File: config.mk
export PLATFORM = ihp-sg13g2
export DESIGN_NAME = set_mode_ctrl
export DESIGN_NICKNAME = d
export VERILOG_FILES = /design/src/rtl/clock_pkg.sv /design/src/rtl/btn_rise_pulse.sv /design/src/rtl/set_mode_ctrl.sv
export SDC_FILE = /design/constraint.sdc
export NUM_CORES = 1
export LEC_CHECK = 0
export BUFFER_PORTS_ARGS = -buffer_cell sg13g2_buf_2
export CORE_MARGIN = 25
export CORE_UTILIZATION = 40
export CTS_CLUSTER_DIAMETER = 120
export DETAILED_ROUTE_END_ITERATION = 8
export GPL_ROUTABILITY_DRIVEN = 0
export GPL_TIMING_DRIVEN = 0
export HOLD_SLACK_MARGIN = 0.03
export PLACE_DENSITY_LB_ADDON = 0.3
export SYNTH_ARGS = -nofsm -noshare
export SYNTH_HDL_FRONTEND = slang
export SYNTH_SLANG_ARGS = --single-unit
File: constraint.sdc
create_clock -name clk -period 2.4 [get_ports clk]
set_clock_uncertainty 0.15 [all_clocks]
set_input_delay 0.48 -clock clk [delete_from_list [all_inputs] [get_ports clk]]
set_output_delay 0.48 -clock clk [all_outputs]
set_load 0.005 [all_outputs]
File: src/rtl/clock_pkg.sv
// Shared mode encoding and button detector state for the clock/alarm
// setting logic.
package clock_pkg;

  localparam logic [2:0] MODE_RUN     = 3'd0;
  localparam logic [2:0] MODE_SET_HR  = 3'd1;
  localparam logic [2:0] MODE_SET_MIN = 3'd2;
  localparam logic [2:0] MODE_AL_HR   = 3'd3;
  localparam logic [2:0] MODE_AL_MIN  = 3'd4;
  localparam int         MODE_COUNT   = 5;

  typedef enum logic [1:0] {
    BTN_IDLE,
    BTN_EDGE,
    BTN_HELD
  } btn_st_t;

  function automatic logic [2:0] mode_next(input logic [2:0] m);
    if (int'(m) >= MODE_COUNT - 1)
      return MODE_RUN;
    return m + 3'd1;
  endfunction

endpackage

File: src/rtl/btn_rise_pulse.sv
// Rising-edge detector for one debounced button level; the event is
// reported one cycle after the first high sample if still pressed.
module btn_rise_pulse (
  input  logic clk,
  input  logic rst,
  input  logic i_btn,
  output logic o_rise
);
  import clock_pkg::*;

  btn_st_t r_st;

  always_ff @(posedge clk or posedge rst) begin
    if (rst) begin
      r_st <= BTN_IDLE;
    end else begin
      unique case (r_st)
        BTN_IDLE: r_st <= i_btn ? BTN_EDGE : BTN_IDLE;
        BTN_EDGE: r_st <= i_btn ? BTN_HELD : BTN_IDLE;
        BTN_HELD: r_st <= i_btn ? BTN_HELD : BTN_IDLE;
        default:  r_st <= BTN_IDLE;
      endcase
    end
  end

  assign o_rise = (r_st == BTN_EDGE) & i_btn;

endmodule

File: src/rtl/set_mode_ctrl.sv
// Button-driven mode sequencer with inc/dec pulses, hold-to-repeat,
// idle timeout back to RUN, edit blink and alarm enable toggle.
module set_mode_ctrl #(
  parameter int REPEAT_DELAY   = 50000000,
  parameter int REPEAT_PERIOD  = 12500000,
  parameter int TIMEOUT_CYCLES = 500000000,
  parameter int BLINK_CYCLES   = 25000000
) (
  input  logic       clk,
  input  logic       rst,
  input  logic       btn_mode,
  input  logic       btn_inc,
  input  logic       btn_dec,
  output logic [2:0] mode,
  output logic       inc_pulse,
  output logic       dec_pulse,
  output logic       blink,
  output logic       alarm_en
);
  import clock_pkg::*;

  localparam int RPT_MAX = (REPEAT_DELAY > REPEAT_PERIOD) ?
                           REPEAT_DELAY : REPEAT_PERIOD;
  localparam int RW = $clog2(RPT_MAX);
  localparam int IW = $clog2(TIMEOUT_CYCLES);
  localparam int BW = $clog2(BLINK_CYCLES);

  localparam logic [RW-1:0] RPT_D = RW'(REPEAT_DELAY - 1);
  localparam logic [RW-1:0] RPT_P = RW'(REPEAT_PERIOD - 1);
  localparam logic [IW-1:0] IDLE_TOP = IW'(TIMEOUT_CYCLES - 1);
  localparam logic [BW-1:0] BLK_TOP = BW'(BLINK_CYCLES - 1);

  logic [2:0]    r_mode;
  logic          r_inc;
  logic          r_dec;
  logic          r_blink;
  logic          r_alarm;
  logic          r_rep_act;
  logic          r_rep_dir;
  logic          r_rep_first;
  logic [RW-1:0] r_rep_cnt;
  logic [IW-1:0] r_idle;
  logic [BW-1:0] r_bcnt;

  logic w_ev_m;
  logic w_ev_i;
  logic w_ev_d;

  btn_rise_pulse u_det_mode (
    .clk(clk), .rst(rst), .i_btn(btn_mode), .o_rise(w_ev_m)
  );
  btn_rise_pulse u_det_inc (
    .clk(clk), .rst(rst), .i_btn(btn_inc), .o_rise(w_ev_i)
  );
  btn_rise_pulse u_det_dec (
    .clk(clk), .rst(rst), .i_btn(btn_dec), .o_rise(w_ev_d)
  );

  logic          w_edit;
  logic          w_both;
  logic          w_ev_any;
  logic          w_new_inc;
  logic          w_new_dec;
  logic          w_rep_lvl;
  logic          w_rep_hold;
  logic          w_rep_due;
  logic          w_pulse;
  logic          w_tout;
  logic          w_run_inc;
  logic [2:0]    w_mode_nxt;
  logic [RW-1:0] w_rep_top;

  assign w_edit    = (r_mode != MODE_RUN);
  assign w_both    = btn_inc & btn_dec;
  assign w_ev_any  = w_ev_m | w_ev_i | w_ev_d;
  assign w_new_inc = w_edit & w_ev_i & ~w_ev_m & ~w_both;
  assign w_new_dec = w_edit & w_ev_d & ~w_ev_m & ~w_both;
  assign w_rep_lvl = r_rep_dir ? btn_dec : btn_inc;
  assign w_rep_top = r_rep_first ? RPT_D : RPT_P;

  // Repeat survives only while its own button stays alone and held
  assign w_rep_hold = r_rep_act & w_rep_lvl & ~w_both &
                      ~w_ev_m & w_edit;
  assign w_rep_due  = w_rep_hold & (r_rep_cnt == w_rep_top);
  assign w_pulse    = w_new_inc | w_new_dec | w_rep_due;
  assign w_tout     = w_edit & ~w_ev_any & ~w_pulse &
                      (r_idle == IDLE_TOP);
  assign w_run_inc  = ~w_edit & w_ev_i & ~w_ev_m;

  always_comb begin
    w_mode_nxt = r_mode;
    if (w_ev_m)
      w_mode_nxt = mode_next(r_mode);
    else if (w_tout)
      w_mode_nxt = MODE_RUN;
  end

  always_ff @(posedge clk or posedge rst) begin
    if (rst) begin
      r_mode      <= MODE_RUN;
      r_inc       <= 1'b0;
      r_dec       <= 1'b0;
      r_blink     <= 1'b0;
      r_alarm     <= 1'b0;
      r_rep_act   <= 1'b0;
      r_rep_dir   <= 1'b0;
      r_rep_first <= 1'b0;
      r_rep_cnt   <= '0;
      r_idle      <= '0;
      r_bcnt      <= '0;
    end else begin
      r_mode <= w_mode_nxt;
      r_inc  <= w_new_inc | (w_rep_due & ~r_rep_dir);
      r_dec  <= w_new_dec | (w_rep_due & r_rep_dir);
      if (w_run_inc)
        r_alarm <= ~r_alarm;

      if (w_new_inc | w_new_dec) begin
        r_rep_act   <= 1'b1;
        r_rep_dir   <= w_new_dec;
        r_rep_first <= 1'b1;
        r_rep_cnt   <= '0;
      end else if (w_rep_due) begin
        r_rep_first <= 1'b0;
        r_rep_cnt   <= '0;
      end else if (w_rep_hold) begin
        r_rep_cnt <= r_rep_cnt + RW'(1);
      end else begin
        r_rep_act   <= 1'b0;
        r_rep_first <= 1'b0;
        r_rep_cnt   <= '0;
      end

      if (~w_edit | w_ev_any | w_pulse | w_tout)
        r_idle <= '0;
      else
        r_idle <= r_idle + IW'(1);

      if (w_mode_nxt == MODE_RUN) begin
        r_blink <= 1'b0;
        r_bcnt  <= '0;
      end else if (w_mode_nxt != r_mode) begin
        r_blink <= 1'b1;
        r_bcnt  <= '0;
      end else if (r_bcnt == BLK_TOP) begin
        r_blink <= ~r_blink;
        r_bcnt  <= '0;
      end else begin
        r_bcnt <= r_bcnt + BW'(1);
      end
    end
  end

  assign mode      = r_mode;
  assign inc_pulse = r_inc;
  assign dec_pulse = r_dec;
  assign blink     = r_blink;
  assign alarm_en  = r_alarm;

endmodule
== Word level (Yosys, flattened, before mapping) ==
Cells that the tools add are included.
W data, S select, Z words.

* Flip-flop bits (word level): 96
* ROM bits: 0
* Word-level logic and storage cells: 113
* Bits in latches: 0
* RAM bits: 0
* Memories kept: 0
* Output and inout bits: 7

* Muxes and demuxes: 32
* Bitwise operators: 39
* Add/sub/neg operators: 4
* Reduce and logical (&&, ||, !) cells: 10
* $mul: 0
* Div/mod/pow operators: 0
* Magnitude comparators: 1
* Equality and inequality tests: 13
* Shifts and indexed selects: 0

{| class="wikitable"
|+ Operators with widths
! operator !! count
|-
| $mux W26 || 4
|-
| $mux W25 || 3
|-
| $add A29 B1 Y29 const B || 1
|-
| $eq A29 B29 Y1 const B || 1
|-
| $mux W29 || 1
|-
| $add A26 B1 Y26 const B || 1
|-
| $eq A26 B26 Y1 || 1
|-
| $add A25 B1 Y25 const B || 1
|-
| $eq A25 B25 Y1 const B || 1
|-
| $and A1 B1 Y1 || 22
|-
| $mux W1 || 14
|-
| $mux W3 || 4
|-
| $pmux W2 S2 || 3
|-
| $or A1 B1 Y1 || 9
|-
| $not A1 Y1 || 8
|-
| $eq A2 B1 Y1 const B || 3
|-
| $eq A2 B2 Y1 const B || 3
|-
| $logic_not A2 Y1 || 3
|-
| $mux W2 || 3
|-
| $reduce_bool A3 Y1 || 2
|-
| $reduce_or A2 Y1 || 3
|-
| $ne A2 B1 Y1 const B || 2
|-
| $add A3 B1 Y3 const B || 1
|-
| $ge A3 B3 Y1 const B || 1
|-
| other kinds (4) || 4
|}

== Depth between registers and ports, before layout ==
* Depth in word-level cells: 15
* Depth in mapped cells: 10
* Mapped depth without buffers: 6

== By module ==
From an unflattened synthesis, not the netlist that was laid out.

* Cells, all modules: 483
* Area total of the unflattened synthesis: 8870.6 sq um

{| class="wikitable"
|+ Modules (own cells, without submodules)
! module !! cells an instance !! times used !! area each (sq um)
|-
| set_mode_ctrl || 459 || 1 || 8386.1
|-
| btn_rise_pulse || 8 || 3 || 161.5
|}

== Worst setup path before layout ==
Ideal clock, no wire load.

* Path kind: in2reg
* From: input port btn_inc
* To: register r_rep_cnt[13]
* Data arrival time: 1312 ps
* Setup time: 122 ps
* Path slack: 816 ps
* Stages on the path: 8
* Required time: 2128 ps
* Cell sequence: nand3b_1 > and2_1 > nor2b_1 > nand3b_1 > a21o_1 > buf_1 > buf_1 > nor2_1

* Word-level cells in the longest chain between the ends: 8
* Elaborated cells between the ends (all ways): 17

{| class="wikitable"
|+ Ends and longest elaborated chain
! item !! line !! RTL
|-
| start, declared || set_mode_ctrl.sv:12 || <nowiki>input logic btn_inc,</nowiki>
|-
| $mux W1 or $and A1 B1 Y1 (tied branches) || set_mode_ctrl.sv:78, set_mode_ctrl.sv:74 ||
|-
| $and A1 B1 Y1 or $not A1 Y1 (tied branches) || set_mode_ctrl.sv:82, set_mode_ctrl.sv:76, set_mode_ctrl.sv:77 ||
|-
| $and A1 B1 Y1 (2 in series) || set_mode_ctrl.sv:82 || <nowiki>assign w_rep_hold = r_rep_act & w_rep_lvl & ~w_both &</nowiki>
|-
| $and A1 B1 Y1 || set_mode_ctrl.sv:83 || <nowiki>~w_ev_m & w_edit;</nowiki>
|-
| $mux W26 or $and A1 B1 Y1 (tied branches) || set_mode_ctrl.sv:126, set_mode_ctrl.sv:84 ||
|-
| $mux W26 || set_mode_ctrl.sv:123 || <nowiki>end else if (w_rep_due) begin</nowiki>
|-
| $mux W26 * || set_mode_ctrl.sv:118 || <nowiki>if (w_new_inc | w_new_dec) begin</nowiki>
|-
| end signal, assigned || set_mode_ctrl.sv:127 || <nowiki>r_rep_cnt <= r_rep_cnt + RW'(1);</nowiki>
|-
| end, declared || set_mode_ctrl.sv:41 || <nowiki>logic [RW-1:0] r_rep_cnt;</nowiki>
|}

Every way passes the cells marked *; elsewhere a longest branch is shown, timed or not.
A chain may end at the register's enable or synchronous reset.

== Worst setup path in the final report ==
* From: register r_idle[0]
* To: register r_idle[26]

* Word-level cells in the longest chain between the ends: 4
* Elaborated cells between the ends (all ways): 5

{| class="wikitable"
|+ Ends and longest elaborated chain
! item !! line !! RTL
|-
| start, declared || set_mode_ctrl.sv:42 || <nowiki>logic [IW-1:0] r_idle;</nowiki>
|-
| start signal, assigned || set_mode_ctrl.sv:137 || <nowiki>r_idle <= r_idle + IW'(1);</nowiki>
|-
| parallel branches: the longest is 3 deep, another holds $add A29 B1 Y29 || n/a ||
|-
| $mux W29 * || set_mode_ctrl.sv:134 || <nowiki>if (~w_edit | w_ev_any | w_pulse | w_tout)</nowiki>
|}

Every way passes the cells marked *.

==> impl_metrics.ini <==
[cts]
cts_root_buffer = buf_8
cts_sinks = 96
path_clk_slew_ns = 0.03
cts_tree = done
clk_latency_ns = 0.30
hold_buffers = 0
htreeDepth = 4
clockBufferDepth = 2
cts_resized = 0
postCtsSetupBuffers = 0
numCtsBuffers = 17

[drt]
routedWlPerCell_um = 22.6
drc = 0
drt-total-wl_mm = 12.2
final_antenna_net_count = 0
dr_total_vias = 3344
first_pass_iters = 4
drtIter0Drc = 123
via_per_inst = 6.18

[yosys]
synth_fp_nets = 494
synth-seq-cells = 96
syn_area_per_cell_sq_um = 17.9
synth_top_area_cell = dfrbpq_1
ys.flop_type = dfrbpq_1
netlist_area_sq_um = 8740
synth_cell_type_count = 31
post-synth-top-area-fraction_pct = 53.8
synth.area.top_cells = dfrbpq_1 54%, nor2_1 8.0%, xnor2_1 7.8%
synthTopCellsByCount = 96 x dfrbpq_1, 96 x nor2_1, 47 x xnor2_1
yosysWarnings = 1
seq_area_frac_synth_pct = 53.8
synthCells = 489

[layout]
diodes = 0
layout-drive-gt1-share_pct = 9.80
n_fill_cell = 1211
area_growth_syn_to_layout_pct = 11.7
final_net_count = 548

[die]
die_area_sq_um = 39100
num_rows = 38
core_sq_um = 21200
tapCellCount = 0
io_pins = 12
die_h_um = 198
die_width_um = 198
start_util_pct = 41.3

[placement]
numPortBuffers = 11
place_hpwl_mm = 9.03
post-place-ws_ns = 0.351

[setup_path]
crit_type = reg2reg
crit_fanout = 8
reg2reg_depth = 10
r2r_end = r_idle[26]
cp-end-kind = flop
worstPathRequired_ns = 2.42
crit_end = r_idle[26]
rr_startpoint = r_idle[0]
reg2reg_slack_ns = 0.46
arrival_ns = 1.96
crit_start = r_idle[0]
cp-start-kind = flop

[sta]
fmax_ghz = 0.514
setup-tns-final_ns = 0
fin_crit_sh_pct = 81.0
hold_violations = 0
final_max_slew_viol_count = 0
fin_crit_ns = 1.94
tightest_slew_ns = 0.386
setup_viol = 0
setup_ws_ns = 0.456
relSlewSlack_pct = 84.6
rsz0062_at_grt = false
whs_ns = 0.121
drv_fanout = 1

[global_route]
grt.total_usage_pct = 4.47
grt_pass1_wl_mm = 20.6
grt_max_degree = 17
antenna_found_initial = 0
grt_pass1_vias = 3518
grt_overflow = 0

[power_and_ir_drop]
p_leak_nw = 767
p_per_area_nw_per_um2 = 441
ir_drop_mv = 8.23

[run_status]
status = finished with violations
violations = max-fanout violations

[run]
drv_cap = 0

[worst_hold_path]
hold_path.class = reg2reg
## metrics by stage
step	instance area [sq um]	utilization, %	std cells	total power, mW
after global routing	9760	46.1	541	4.45
after detailed placement	9010	42.6	524	2.88
after CTS	9760	46.1	541	4.34
final	9760	46.1	541	4.30
after floorplan	8740	-	489	2.72
after global placement	8840	41.8	500	2.84
## per-layer routing
| layer | wire length (um) | GRT usage [%] | share of wire (%) | vias up |
|---|---|---|---|---|
| Metal3 | 5280 | 7.24 | 43 | 29 |
| Metal5 | 0 | 0 | 0 | - |
| Metal1 | - | - | - | 1802 |
| Metal2 | 6850 | 11.1 | 56 | 1513 |
| Metal4 | 117 | 0 | 0.96 | 0 |
## where the power goes
group	switching, mW	internal, mW
Combinational	0.251	0.209
Sequential	0.0623	2.33
Clock	0.456	0.996
## how the worst min path moves through the flow
stage / start / end / slack (ns) / cells past startpoint
3_3_place_gp: u_det_dec.r_st[1] / u_det_dec.r_st[0] / 0.11 / 1
4_1_cts: u_det_dec.r_st[1] / u_det_dec.r_st[0] / 0.12 / 1
3_5_place_dp: u_det_dec.r_st[1] / u_det_dec.r_st[0] / 0.11 / 1
6_report: u_det_inc.r_st[1] / u_det_inc.r_st[0] / 0.12 / 1
5_1_grt: u_det_inc.r_st[1] / u_det_inc.r_st[0] / 0.13 / 1
2_1_floorplan: u_det_dec.r_st[1] / u_det_dec.r_st[0] / 0.1 / 1
## cells in the final DEF (no fill, tap or decap), types with 7 or more instances in the layout
master and n:
and4_1 9, nor4_1 8, nand4_1 17, nor3_1 15, nand2_1 33, buf_1 33, dfrbpq_1 96, inv_1 23
buf_2 19, buf_16 17, xnor2_1 47, xor2_1 35, nand3_1 26, a21o_1 7, nor2_1 96, and3_1 7
## critical path, cell delays in order (launching register included)
cell	delay (ns)
dfrbpq_1	0.19
buf_8	0.08
nand4_1	0.25
nor4_2	0.30
nand4_1	0.17
buf_4	0.12
buf_16	0.08
buf_1	0.15
nor4_2	0.16
xnor2_1	0.12
nor2_1	0.05
## kinds of logic (layout without fill, tap and decap cells)
group	count (synthesis)	count (layout)	share of synthesized area [%]
AND/OR/NAND/NOR	243	243	25.1
flip-flops	96	96	53.8
XOR/XNOR	82	82	13.6
buffers and inverters	50	102	5.23
AO/OA/AOI/OAI	18	18	2.24
## state kept, by name, indices dropped and copies added, names as in the netlist, 2 cells and up
signal           flops
mode                 3
r_bcnt              25
r_idle              29
r_rep_cnt           26
u_det_dec.r_st       2
u_det_inc.r_st       2
u_det_mode.r_st      2
## layout make-up
class                   instances  area [sq um]  share of cell area [%]
repair buffers                 35           274                    2.81
inverters                      24           132                    1.36
clock buffers                  17           749                    7.68
plain buffers                  26           327                    3.35
flip-flops and latches         96          4700                    48.2
multi-input cells             343          3580                    36.6
Power figures use the tool's default switching activity.
